[src/rtl/adf_serial_loader.sv]
// adf_serial_loader
//
// Serial register loader for ADF-family PLL synthesizers. A START request in
// IDLE captures one 32-bit register word. The word is shifted out MSB first on
// ADF_DATA_OUT, and each bit is framed by one low and one high phase of
// ADF_CLK_OUT. Each phase lasts CLK_DIV system clocks. After the 32nd high
// phase, ADF_CLK_OUT is held low for one more half-period of setup. ADF_LE_OUT
// then pulses for LE_CYCLES clocks to latch the word, and DONE pulses for one
// cycle. All serial-side outputs come straight from flops.
//
// A separate path, independent of the loader, brings the asynchronous
// lock-detect input in through a two-flop synchronizer. It raises a sticky
// LOCK_LOST flag whenever the synchronized lock indication drops.
//
// Parameters
//   CLK_DIV        SCLK half-period in system clocks (1..255)
//   LE_CYCLES      LE high width in system clocks (1..255)
// Ports
//   CLK            system clock, rising edge
//   RST_N          synchronous active-low reset
//   START          request to load DATA_IN (ignored unless idle)
//   DATA_IN        32-bit register word, shifted MSB first
//   BUSY           transfer in progress
//   DONE           one-cycle completion pulse
//   ADF_CLK_OUT    serial clock to synthesizer
//   ADF_DATA_OUT   serial data to synthesizer
//   ADF_LE_OUT     load enable to synthesizer
//   ADF_LD_IN      asynchronous lock detect from synthesizer
//   LD_SYNC        synchronized lock detect
//   LOCK_LOST      sticky lock-lost flag
//   CLR_LOCK_LOST  clears LOCK_LOST (a coincident new loss wins)

module adf_serial_loader #(
  parameter int unsigned CLK_DIV   = 4,
  parameter int unsigned LE_CYCLES = 4
) (
  input  logic        CLK,
  input  logic        RST_N,
  input  logic        START,
  input  logic [31:0] DATA_IN,
  output logic        BUSY,
  output logic        DONE,
  output logic        ADF_CLK_OUT,
  output logic        ADF_DATA_OUT,
  output logic        ADF_LE_OUT,
  input  logic        ADF_LD_IN,
  output logic        LD_SYNC,
  output logic        LOCK_LOST,
  input  logic        CLR_LOCK_LOST
);

  // Each phase counter is loaded with length-1 and the phase ends when it hits 0.
  localparam logic [7:0] DIV_LOAD = 8'(CLK_DIV - 1);
  localparam logic [7:0] LE_LOAD  = 8'(LE_CYCLES - 1);

  typedef enum logic [2:0] {
    IDLE,
    SHIFT_LO,
    SHIFT_HI,
    LE_SETUP,
    LE_HIGH,
    FINISH
  } state_e;

  state_e      state_q, state_d;
  logic [31:0] shift_q, shift_d;
  logic [5:0]  bit_cnt_q, bit_cnt_d;
  logic [7:0]  div_cnt_q, div_cnt_d;

  logic        busy_q, busy_d;
  logic        done_q, done_d;
  logic        adf_clk_q, adf_clk_d;
  logic        adf_data_q, adf_data_d;
  logic        adf_le_q, adf_le_d;

  logic        ld_meta_q, ld_meta_d;
  logic        ld_sync_q, ld_sync_d;
  logic        ld_prev_q, ld_prev_d;
  logic        lock_lost_q, lock_lost_d;
  logic        lock_fall;

  // Transfer FSM: state and datapath registers
  always_ff @(posedge CLK) begin
    if (!RST_N) begin
      state_q    <= IDLE;
      shift_q    <= '0;
      bit_cnt_q  <= '0;
      div_cnt_q  <= '0;
      busy_q     <= 1'b0;
      done_q     <= 1'b0;
      adf_clk_q  <= 1'b0;
      adf_data_q <= 1'b0;
      adf_le_q   <= 1'b0;
    end else begin
      state_q    <= state_d;
      shift_q    <= shift_d;
      bit_cnt_q  <= bit_cnt_d;
      div_cnt_q  <= div_cnt_d;
      busy_q     <= busy_d;
      done_q     <= done_d;
      adf_clk_q  <= adf_clk_d;
      adf_data_q <= adf_data_d;
      adf_le_q   <= adf_le_d;
    end
  end

  // Transfer FSM: next state and datapath
  always_comb begin
    state_d   = state_q;
    shift_d   = shift_q;
    bit_cnt_d = bit_cnt_q;
    div_cnt_d = div_cnt_q;

    unique case (state_q)
      IDLE: begin
        if (START) begin
          shift_d   = DATA_IN;
          bit_cnt_d = '0;
          div_cnt_d = DIV_LOAD;
          state_d   = SHIFT_LO;
        end
      end

      SHIFT_LO: begin
        if (div_cnt_q == '0) begin
          div_cnt_d = DIV_LOAD;
          state_d   = SHIFT_HI;
        end else begin
          div_cnt_d = div_cnt_q - 8'd1;
        end
      end

      SHIFT_HI: begin
        if (div_cnt_q == '0) begin
          shift_d   = {shift_q[30:0], 1'b0};
          bit_cnt_d = bit_cnt_q + 6'd1;
          div_cnt_d = DIV_LOAD;
          state_d   = (bit_cnt_q == 6'd31) ? LE_SETUP : SHIFT_LO;
        end else begin
          div_cnt_d = div_cnt_q - 8'd1;
        end
      end

      LE_SETUP: begin
        if (div_cnt_q == '0) begin
          div_cnt_d = LE_LOAD;
          state_d   = LE_HIGH;
        end else begin
          div_cnt_d = div_cnt_q - 8'd1;
        end
      end

      LE_HIGH: begin
        if (div_cnt_q == '0) begin
          div_cnt_d = '0;
          state_d   = FINISH;
        end else begin
          div_cnt_d = div_cnt_q - 8'd1;
        end
      end

      FINISH: begin
        state_d = IDLE;
      end

      default: begin
        state_d = IDLE;
      end
    endcase
  end

  // The outputs decode the *next* state and are registered beside the state
  // flop. They therefore change on the same edge as the state and stay
  // glitch-free. SCLK falls on the same edge that the next bit is presented.
  always_comb begin
    busy_d     = (state_d == SHIFT_LO) || (state_d == SHIFT_HI) ||
                 (state_d == LE_SETUP) || (state_d == LE_HIGH);
    done_d     = (state_d == FINISH);
    adf_clk_d  = (state_d == SHIFT_HI);
    adf_le_d   = (state_d == LE_HIGH);
    adf_data_d = 1'b0;
    if ((state_d == SHIFT_LO) || (state_d == SHIFT_HI)) begin
      adf_data_d = shift_d[31];
    end
  end

  // Lock-detect synchronizer and sticky loss flag
  always_ff @(posedge CLK) begin
    if (!RST_N) begin
      ld_meta_q   <= 1'b0;
      ld_sync_q   <= 1'b0;
      ld_prev_q   <= 1'b0;
      lock_lost_q <= 1'b0;
    end else begin
      ld_meta_q   <= ld_meta_d;
      ld_sync_q   <= ld_sync_d;
      ld_prev_q   <= ld_prev_d;
      lock_lost_q <= lock_lost_d;
    end
  end

  // The fall is detected on the registered copy of LD_SYNC, so LOCK_LOST
  // rises one cycle after LD_SYNC drops.
  always_comb begin
    ld_meta_d   = ADF_LD_IN;
    ld_sync_d   = ld_meta_q;
    ld_prev_d   = ld_sync_q;
    lock_fall   = ld_prev_q & ~ld_sync_q;
    lock_lost_d = lock_lost_q;
    if (lock_fall) begin
      lock_lost_d = 1'b1;
    end else if (CLR_LOCK_LOST) begin
      lock_lost_d = 1'b0;
    end
  end

  assign BUSY         = busy_q;
  assign DONE         = done_q;
  assign ADF_CLK_OUT  = adf_clk_q;
  assign ADF_DATA_OUT = adf_data_q;
  assign ADF_LE_OUT   = adf_le_q;
  assign LD_SYNC      = ld_sync_q;
  assign LOCK_LOST    = lock_lost_q;

endmodule

[config.mk]
export PLATFORM = asap7
export DESIGN_NAME = adf_serial_loader
export DESIGN_NICKNAME = d
export VERILOG_FILES = /design/src/rtl/adf_serial_loader.sv
export SDC_FILE = /design/constraint.sdc
export NUM_CORES = 1
export LEC_CHECK = 0
export ABC_AREA = 1
export BUFFER_PORTS_ARGS = -buffer_cell BUFx2_ASAP7_75t_R
export CELL_PAD_IN_SITES_DETAIL_PLACEMENT = 1
export CELL_PAD_IN_SITES_GLOBAL_PLACEMENT = 2
export CORE_MARGIN = 1
export CORE_UTILIZATION = 34
export CORNER = BC
export DETAILED_ROUTE_END_ITERATION = 10
export PLACE_DENSITY_LB_ADDON = 0.1
export SLEW_MARGIN = 30
export SYNTH_ARGS = -nofsm -noshare
export SYNTH_HDL_FRONTEND = slang
export SYNTH_SLANG_ARGS = --single-unit
[constraint.sdc]
# times in ps, capacitances in fF
create_clock -name CLK -period 190 [get_ports CLK]
set_input_delay 9.5 -clock CLK [delete_from_list [all_inputs] [get_ports CLK]]
set_output_delay 9.5 -clock CLK [all_outputs]
set_load 5 [all_outputs]
==> results of run 1 <==
-- layout make-up --
cell class              count  share of cell area (%)
flip-flops and latches     58                    29.0
inverters                  65                    4.92
multi-input cells         202                    38.0
clock inverters             1                   0.125
clock buffers              15                    2.62
well taps                  82                    4.09
repair buffers            155                    21.3
-- metal layers --
metal / GRT usage [%] / vias up
M1: - / 1390
M2: 14.3 / 1702
M3: 11.9 / 97
M4: 2.54 / 39
M5: 2.80 / 0
M6: 0 / 0
M7: 0 / -
-- cell usage in the layout (no fill, tap or decap) --
| cell type | n |
|---|---|
| AOI21x1_ASAP7_75t_R | 37 |
| AO21x1_ASAP7_75t_R | 5 |
| BUFx3_ASAP7_75t_R | 24 |
| OAI21x1_ASAP7_75t_R | 6 |
| AND3x1_ASAP7_75t_R | 1 |
| BUFx6f_ASAP7_75t_R | 6 |
| XOR2x2_ASAP7_75t_R | 3 |
| NOR3x1_ASAP7_75t_R | 2 |
| NOR2x1_ASAP7_75t_R | 24 |
| BUFx4_ASAP7_75t_R | 10 |
| AO22x1_ASAP7_75t_R | 1 |
| NOR2x2_ASAP7_75t_R | 4 |
| OA21x2_ASAP7_75t_R | 16 |
| AND5x1_ASAP7_75t_R | 1 |
| BUFx4f_ASAP7_75t_R | 4 |
| OA211x2_ASAP7_75t_R | 1 |
| BUFx12f_ASAP7_75t_R | 1 |
| INVx2_ASAP7_75t_R | 2 |
| AND2x2_ASAP7_75t_R | 11 |
| NAND2x1_ASAP7_75t_R | 50 |
| AOI22x1_ASAP7_75t_R | 31 |
| BUFx10_ASAP7_75t_R | 1 |
| INVx3_ASAP7_75t_R | 1 |
| AOI211x1_ASAP7_75t_R | 2 |
| INVx1_ASAP7_75t_R | 63 |
| DFFHQNx1_ASAP7_75t_R | 58 |
| NAND3x1_ASAP7_75t_R | 3 |
| NAND2x2_ASAP7_75t_R | 2 |
| BUFx2_ASAP7_75t_R | 124 |
| OR3x1_ASAP7_75t_R | 2 |
-- per-stage QoR --
stage | power [mW] | hold WS [ps]
after floorplan | 1.52 | 11.7
after global placement | 1.75 | 23.2
after detailed placement | 1.75 | 23.5
after CTS | 2.13 | 0.0445
after global routing | 2.22 | 0.0824
final | 2.13 | 1.97
-- cells by family after synthesis --
family / count (synthesis) / share of synthesized area (%)
and+or+nand+nor: 100 / 21.9
AOI/OAI and AO/OA: 99 / 28.3
buffers and inverters: 80 / 9.47
DFF: 58 / 39.2
xor gates and xnor gates: 3 / 1.12
-- sequential cells by signal, indices dropped and copies added, names as in the netlist --
register,flops
bit_cnt_q,6
BUSY,1
ADF_DATA_OUT,1
shift_q,32
LD_SYNC,1
ld_prev_q,1
state_q,3
DONE,1
ADF_LE_OUT,1
div_cnt_q,8
ADF_CLK_OUT,1
LOCK_LOST,1
ld_meta_q,1
-- critical path, delay by kind of cell (launching register included) --
kind / cells / cell delay [ps]
buffers and inverters: 4 / 66
AO/OA/AOI/OAI: 2 / 22
flip-flops: 1 / 40
AND/OR/NAND/NOR: 2 / 34
-- power groups by stage --
stage                     clock, mW  sequential (mW)  combinational [mW]
final                         0.348            0.666                1.12
after global routing          0.372            0.670                1.18
after global placement            0            0.682                1.07
after floorplan                   0            0.687               0.829
after detailed placement          0            0.683                1.07
after CTS                     0.357            0.667                1.11
-- final timing paths --
kind,depth (start not counted),startpoint,endpoint,slack [ps]
min,5,DATA_IN[13],shift_q[13],2
max,8,state_q[2],shift_q[20],7
max reg2reg,8,state_q[2],shift_q[20],7
min reg2reg,1,ld_meta_q,LD_SYNC,34
-- repair_timing --
action                                 4_1_cts  5_1_grt
endpoints found under the hold margin       41        6
setup buffers                                0        2
gates resized for setup                      0        5
hold buffers                                73        6
setup endpoints to repair                    0       11
==> metrics.txt, run 1 <==
count of TritonRoute iterations in the first routing pass 3; top sig layer M5; worst slack, placed 1.47 ps; crit share post-route 96.4%; nature of the critical path endpoint flop; number of endpoints failing setup at the final stage 0; Final ANT Viol Nets 0; startpoint class of the critical path flop; I/O pin count 44; M2 Routed Length 385 um; initial DRC count 50; critical-path cell with the highest stage delay DFFHQNx1_ASAP7_75t_R; Congestion Overflow GR 0; outcome finished clean; worst-path cell chain BUFx3 -> AND3x1 -> NAND2x1 -> INVx2 -> BUFx10 -> AOI22x1 -> BUFx2 -> AOI21x1; most frequently used flop master after synthesis DFFHQNx1_ASAP7_75t_R; pin count of the biggest net entering global routing 32; CTS sink cnt 58; ratio of cells with drive above 1 in the final layout 42.3%; most instantiated library cell after synthesis INVx1_ASAP7_75t_R; pwr/cell area 36,500 nW/um^2; area of the multi-input gates 22.2 um^2; H-tree lvl count 3; Final Routed Wirelength 868 um; post-synthesis async set-or-reset flop share 0%; M4 routed wirelength 44 um; DR vias 3,228; Post-synth top cells 65 x INVx1_ASAP7_75t_R, 58 x DFFHQNx1_ASAP7_75t_R, 50 x NAND2x1_ASAP7_75t_R, 37 x AOI21x1_ASAP7_75t_R, 31 x AOI22x1_ASAP7_75t_R; vertical die dimension 13.3 um; Flop pwr share 31.2%; Max-Slew Margin vs Limit 78.9%; Area growth syn-to-layout 35.4%; syn_nets 377; count of final hold-check violations 0; amount of wire on M3 after detailed routing 399 um; fin nets 528; final setup margin 6.83 ps; area inside the core boundary 124 um^2; GRT Overall Usage 6.40%; cells after synthesis 340; via count of the first global-routing pass 3,291; Site Rows 41; RSZ-0062 raised after global routing false; routed wirelength normalized by instance count 1.50 um; cts bufs inserted 9; Max Cap Violations 0; internal power of the cells 1.28 mW; net switching fraction of the power 40.0%; routability congestion estimate from global placement 0.501; root cell of the clock tree BUFx4_ASAP7_75t_R; effective utilization at floorplan 34.7%; worst skew pair latency 46 ps; clock tree from TritonCTS done; clock network fraction of total power 16.3%; kind of critical path reg -> reg; Distinct cells, synth 23; clk slew on worst S/H paths 15 ps; die boundary width 13.3 um; top cell type's share of synthesized area 39.2%; top cells by area, synth DFFHQNx1_ASAP7_75t_R 39%, AOI22x1_ASAP7_75t_R 10%, NAND2x1_ASAP7_75t_R 10%, AOI21x1_ASAP7_75t_R 10%, INVx1_ASAP7_75t_R 6.6%; Cell Area, Synth 43.1 um^2; Non-Filler Cell Area, Final 58.4 um^2; clock buffer depth 2; number of standard cells in the layout, taps in and fillers out 578; fmax 5.46 GHz; share of the core filled with cells 47.0%; final slew viol count 0; standard cell area after detailed placement 50.5 um^2; part of the total power dissipated in combinational logic 52.5%; sequential share of the synthesized area 39.2%; reported leakage power 36.0 nW; Placed Cells 480; flop and latch count out of synthesis 58; final setup skew 2.92 ps; Worst Path Arrival 219 ps; area enclosed by the die boundary 176 um^2; highest ir drop seen on vdd 12,400 uV; drt via density 5.58; Slew @ Worst Pin 67.4 ps; half-perimeter wire length after placement 594 um; average size of a mapped cell 0.127 um^2; Largest stage delay, worst path 40 ps; Setup Total Neg Slack 0 ps; Sw Pwr 0.854 mW; ANT cells 0; Remaining DRCs 0; critical path data required time 226 ps; filler cell count in the final layout 880; Worst Hold Class in -> reg; post-layout minimum cycle time 183 ps; storage element area 16.9 um^2; global-route wire length before repair 1450 um; Synth Warn # 1; area leader, netlist DFFHQNx1_ASAP7_75t_R; maximum net fanout on the critical path 16; count of port buffers added during placement 43
Power figures use the tool's default switching activity.
==> inputs of run 2 (changes only) <==
--- a/config.mk
+++ b/config.mk
@@ -14,6 +14,7 @@
 export CORNER = BC
 export DETAILED_ROUTE_END_ITERATION = 10
 export PLACE_DENSITY_LB_ADDON = 0.1
+export REMOVE_ABC_BUFFERS = 1
 export SLEW_MARGIN = 30
 export SYNTH_ARGS = -nofsm -noshare
 export SYNTH_HDL_FRONTEND = slang
==> run 2 against run 1 <==
Against the previous run: critical path type unchanged; die area is the same; largest cell class unchanged; the flow now finishes with violations (setup timing); final cell count is 1.6% higher; total power is 0.58% higher; worst hold slack is essentially flat; maximum frequency decreased by 4.3%; sequential power barely moved.
==> metrics.txt, run 2 (same netlist as run 1, synthesis figures left out) <==
nature of the critical path endpoint flop; part of the total power dissipated in combinational logic 51.9%; H-tree lvl count 3; count of port buffers added during placement 43; Area growth syn-to-layout 36.4%; crit share post-route 101%; ANT cells 0; storage element area 16.9 um^2; I/O pin count 44; Worst Path Arrival 226 ps; filler cell count in the final layout 891; area inside the core boundary 124 um^2; critical path data required time 225 ps; root cell of the clock tree BUFx4_ASAP7_75t_R; die boundary width 13.3 um; Placed Cells 480; Worst Hold Class in -> reg; global-route wire length before repair 1490 um; Non-Filler Cell Area, Final 58.8 um^2; Max-Slew Margin vs Limit 71.4%; final setup skew 2.40 ps; effective utilization at floorplan 34.7%; clock network fraction of total power 17.2%; initial DRC count 54; pwr/cell area 36,500 nW/um^2; Site Rows 41; standard cell area after detailed placement 50.5 um^2; DR vias 3,243; failing checks setup timing; reported leakage power 36.1 nW; Final Routed Wirelength 874 um; final setup margin -1.47 ps; largest registers shift_q (32), div_cnt_q (8), bit_cnt_q (6); clk slew on worst S/H paths 15 ps; kind of cell with the highest combined delay on the critical path buffers and inverters; M2 Routed Length 359 um; final slew viol count 0; clock tree from TritonCTS done; RSZ-0062 raised after global routing false; highest ir drop seen on vdd 14,100 uV; worst skew pair latency 46 ps; Slew @ Worst Pin 91.5 ps; total of cells resized after clock tree synthesis 0; crit path buf inv count 3; internal power of the cells 1.29 mW; Remaining DRCs 0; critical-path cell with the highest stage delay DFFHQNx1_ASAP7_75t_R; number of flip-flops under the largest register name 32; outcome complete, but fails checks; kind of critical path reg -> reg; half-perimeter wire length after placement 571 um; drt via density 5.52; number of endpoints failing setup at the final stage 4; maximum net fanout on the critical path 31; via count of the first global-routing pass 3,403; clock buffer depth 2; routed wirelength normalized by instance count 1.49 um; share of the core filled with cells 47.3%; Max Cap Violations 0; most frequent cells in the layout 137 x BUFx2_ASAP7_75t_R, 64 x INVx1_ASAP7_75t_R, 58 x DFFHQNx1_ASAP7_75t_R; amount of wire on M3 after detailed routing 427 um; count of TritonRoute iterations in the first routing pass 2; routability congestion estimate from global placement 0.502; fmax 5.22 GHz; net switching fraction of the power 39.8%; M4 routed wirelength 48 um; cts bufs inserted 9; GRT Overall Usage 6.61%; ratio of cells with drive above 1 in the final layout 43.0%; pin count of the biggest net entering global routing 32; Flop pwr share 30.9%; Sw Pwr 0.854 mW; CTS sink cnt 58; Final ANT Viol Nets 0; Congestion Overflow GR 0; count of final hold-check violations 0; startpoint class of the critical path flop; fin nets 537; number of standard cells in the layout, taps in and fillers out 587; most common library cell in the layout ignoring fill and taps BUFx2_ASAP7_75t_R; register ranked first by flip-flop count shift_q; post-layout minimum cycle time 191 ps; vertical die dimension 13.3 um; Largest stage delay, worst path 43 ps; Final Total Pwr 2.15 mW; area enclosed by the die boundary 176 um^2; area of the multi-input gates 22.1 um^2; worst-path cell chain AND3x1 -> NAND2x1 -> INVx1 -> BUFx6f -> AOI22x1 -> BUFx2 -> AOI21x1
-- run 2: changes by cell type in the layout (fill, tap and decap cells not counted), moves of 2 or more --
cell and delta:
BUFx3_ASAP7_75t_R -2, BUFx6f_ASAP7_75t_R +2, BUFx4f_ASAP7_75t_R -2, BUFx2_ASAP7_75t_R +13
-- run 2: layer usage --
| metal | global-route usage (%) | share of wire, % | up-vias |
|---|---|---|---|
| M1 | - | - | 1408 |
| M2 | 13.3 | 41 | 1703 |
| M3 | 13.4 | 49 | 96 |
| M4 | 2.38 | 5.5 | 36 |
| M5 | 3.33 | 4.5 | 0 |
| M6 | 0 | 0 | 0 |
| M7 | 0 | 0 | - |
-- run 2: path summary, 6_finish.rpt --
| path | from | end | slack (ps) | cells after the start |
|---|---|---|---|---|
| setup / recovery | state_q[2] | shift_q[17] | -1 | 7 |
| hold / removal | DATA_IN[30] | shift_q[30] | 2 | 5 |
| setup reg to reg | state_q[2] | shift_q[17] | -1 | 7 |
| hold reg to reg | ld_meta_q | LD_SYNC | 34 | 1 |
-- run 2: repair_timing --
item	CTS	global route
setup buffers	0	0
hold buffers	88	3
endpoints found under the hold margin	42	3
setup endpoints to repair	0	1
-- run 2: final cells by class --
| class | instances | area share [%] |
|---|---|---|
| Clock buffer | 15 | 2.73 |
| Clock inverter | 1 | 0.124 |
| Inverter | 65 | 4.86 |
| Multi-Input combinational cell | 202 | 37.6 |
| Sequential cell | 58 | 28.8 |
| Tap cell | 82 | 4.07 |
| Timing Repair Buffer | 164 | 21.9 |
-- run 2: metrics by stage --
stage,setup TNS [ps],setup slack [ps],hold slack [ps]
final,-4.85,-1.47,1.98
after global routing,0,0.0535,0.245
after CTS,0,5.24,0.0648
after detailed placement,0,4.97,23.4
after global placement,0,4.56,23.4
after floorplan,-8994,-253,9.73
-- run 2: worst reg2reg max path, delay by kind of cell, from the launching register on --
family	cells	stage delay, ps
DFF	1	43
AOI/OAI and AO/OA	2	46
buffers and inverters	3	55
and+or+nand+nor	2	36
-- run 2: power groups by stage --
stage	logic (mW)	clock network, mW	registers (mW)
floorplan	0.817	0	0.687
global route	1.17	0.394	0.667
finish	1.11	0.369	0.663
CTS	1.12	0.378	0.664
detailed placement	1.07	0	0.680
global placement	1.07	0	0.680
==> inputs of run 3 (changes only) <==
--- a/config.mk
+++ b/config.mk
@@ -9,12 +9,13 @@
 export BUFFER_PORTS_ARGS = -buffer_cell BUFx2_ASAP7_75t_R
 export CELL_PAD_IN_SITES_DETAIL_PLACEMENT = 1
 export CELL_PAD_IN_SITES_GLOBAL_PLACEMENT = 2
-export CORE_MARGIN = 1
+export CORE_MARGIN = 1.5
 export CORE_UTILIZATION = 34
 export CORNER = BC
 export DETAILED_ROUTE_END_ITERATION = 10
 export PLACE_DENSITY_LB_ADDON = 0.1
 export REMOVE_ABC_BUFFERS = 1
+export SETUP_SLACK_MARGIN = 20.0
 export SLEW_MARGIN = 30
 export SYNTH_ARGS = -nofsm -noshare
 export SYNTH_HDL_FRONTEND = slang
==> run 3 against run 2 <==
Against the previous run: the run now ends clean; highest routed layer unchanged; largest cell class unchanged; clock skew is 0.13 ps higher; first-iteration DRC count decreased by 78%; utilization grew 1.5 points; combinational power grew 7%; sequential power up 0.9%; critical endpoint is now bit_cnt_q[3]; die area rose by 16%; worst hold slack gained 0.23 ps; count of clock-buffer cells in the layout decreased by 2; sequential share of layout area down 0.84 points; global-route usage shrank 0.69 points.
==> metrics.txt, run 3 (same netlist as run 1, synthesis figures left out) <==
outcome finished clean; half-perimeter wire length after placement 599 um; drt via density 5.62; initial DRC count 12; vertical die dimension 14.3 um; via count of the first global-routing pass 3,421; highest ir drop seen on vdd 15,000 uV; Max Cap Violations 0; pwr/cell area 36,300 nW/um^2; Setup Total Neg Slack 0 ps; final slew viol count 0; Worst Path Arrival 212 ps; global-route wire length before repair 1570 um; Reg2Reg Depth 8; CTS sink cnt 58; cts bufs inserted 9; reported leakage power 38.1 nW; Area growth syn-to-layout 40.8%; largest registers shift_q (32), div_cnt_q (8), bit_cnt_q (6); Site Rows 41; crit share post-route 91.9%; critical-path cell with the highest stage delay DFFHQNx1_ASAP7_75t_R; Worst Hold Class in -> reg; routability congestion estimate from global placement 0.512; Final Routed Wirelength 943 um; Cells on Worst Hold Path 5; maximum net fanout on the critical path 6; fmax 5.73 GHz; most frequent cells in the layout 143 x BUFx2_ASAP7_75t_R, 59 x INVx1_ASAP7_75t_R, 56 x DFFHQNx1_ASAP7_75t_R; clock tree from TritonCTS done; number of standard cells in the layout, taps in and fillers out 603; I/O pin count 44; count of port buffers added during placement 43; count of TritonRoute iterations in the first routing pass 2; DR vias 3,389; amount of wire on M3 after detailed routing 461 um; count of final hold-check violations 0; worst-path cell chain NAND2x1 -> NOR2x2 -> NAND2x2 -> NOR2x2 -> NOR2x2 -> BUFx6f -> OA21x2 -> OA21x2; most common library cell in the layout ignoring fill and taps BUFx2_ASAP7_75t_R; Placed Cells 480; M4 routed wirelength 58 um; number of endpoints failing setup at the final stage 0; kind of critical path reg -> reg; root cell of the clock tree BUFx4_ASAP7_75t_R; number of flip-flops under the largest register name 32; die boundary width 14.3 um; critical path data required time 228 ps; clock buffer depth 2; post-layout minimum cycle time 175 ps; nature of the critical path endpoint flop; filler cell count in the final layout 907; worst skew pair latency 46 ps; area inside the core boundary 124 um^2; fin nets 554; RSZ-0062 raised after global routing true; Remaining DRCs 0; ratio of cells with drive above 1 in the final layout 46.8%; critical path's most frequent cell NOR2x2_ASAP7_75t_R; Max-Slew Margin vs Limit 81.1%; Slew @ Worst Pin 60.5 ps; effective utilization at floorplan 34.7%; Largest stage delay, worst path 41 ps; final setup skew 2.52 ps; ANT cells 0; pin count of the biggest net entering global routing 32; Final Total Pwr 2.20 mW; Congestion Overflow GR 0; area enclosed by the die boundary 203 um^2; startpoint class of the critical path flop; clk slew on worst S/H paths 15 ps; register ranked first by flip-flop count shift_q; M2 Routed Length 391 um; routed wirelength normalized by instance count 1.56 um; H-tree lvl count 3; Final ANT Viol Nets 0; GRT Overall Usage 5.91%
==> run 3: cell types whose count changed in the layout (fill, tap and decap cells not counted), sizes merged <==
cell | previous run | this run
BUF | 179 | 194
INV | 66 | 67
==> run 3: power breakdown <==
part | internal (mW) | switching, mW | total, mW | leakage, nW
clock network | 0.173 | 0.168 | 0.341 | 1.14
registers | 0.622 | 0.0468 | 0.669 | 9.54
logic | 0.531 | 0.660 | 1.19 | 27.4
==> run 3: what timing repair did <==
item / 4_1_cts / 5_1_grt
endpoints found under the setup margin: 46 / 48
hold buffers: 94 / 3
cloned: 1 / 0
setup buffers: 6 / 4
endpoints found under the hold margin: 41 / 3
pin swaps: 6 / 22
gates resized for setup: 10 / 10
==> run 3: layer usage <==
layer | share of wire, % | GRT usage (%)
M6 | 0 | 0
M7 | 0 | 0
M2 | 41 | 12.1
M5 | 3.3 | 2.01
M3 | 49 | 11.8
M4 | 6.2 | 2.97
==> run 3: worst max-delay path, delay by kind of cell, from the launching register on <==
family                 cells  cell delay (ps)
AO/OA/AOI/OAI              2               31
buffers and inverters      1               17
flip-flops                 1               41
AND/OR/NAND/NOR            5               75
==> run 3: area by class of cell <==
| class | count | area (um^2) | area share, % |
|---|---|---|---|
| clock buffer | 13 | 1.37 | 2.26 |
| clock inverter | 2 | 0.146 | 0.240 |
| inverter | 65 | 2.95 | 4.85 |
| multi-input combinational | 202 | 22.4 | 36.9 |
| sequential | 58 | 16.9 | 27.9 |
| tap | 82 | 2.39 | 3.94 |
| timing repair buffer | 181 | 14.5 | 23.9 |
==> run 3: final timing paths <==
path	startpoint	end	slack [ps]
setup / recovery	div_cnt_q[6]	bit_cnt_q[3]	15
hold / removal	DATA_IN[3]	shift_q[3]	2
setup reg to reg	div_cnt_q[6]	bit_cnt_q[3]	15
hold reg to reg	ld_meta_q	LD_SYNC	33
==> run 3: per-stage QoR <==
stage / hold slack, ps / worst slack, ps / utilization (%) / area (um^2)
after floorplan: 9.73 / -253 / - / 41.9
after global placement: 23.5 / 5.43 / 40.6 / 50.5
after detailed placement: 23.7 / 2.03 / 40.6 / 50.5
after CTS: 0.0183 / 14.9 / 48.1 / 59.9
after global routing: 0.0687 / 8.73 / 48.8 / 60.7
final: 2.22 / 15.5 / 48.8 / 60.7
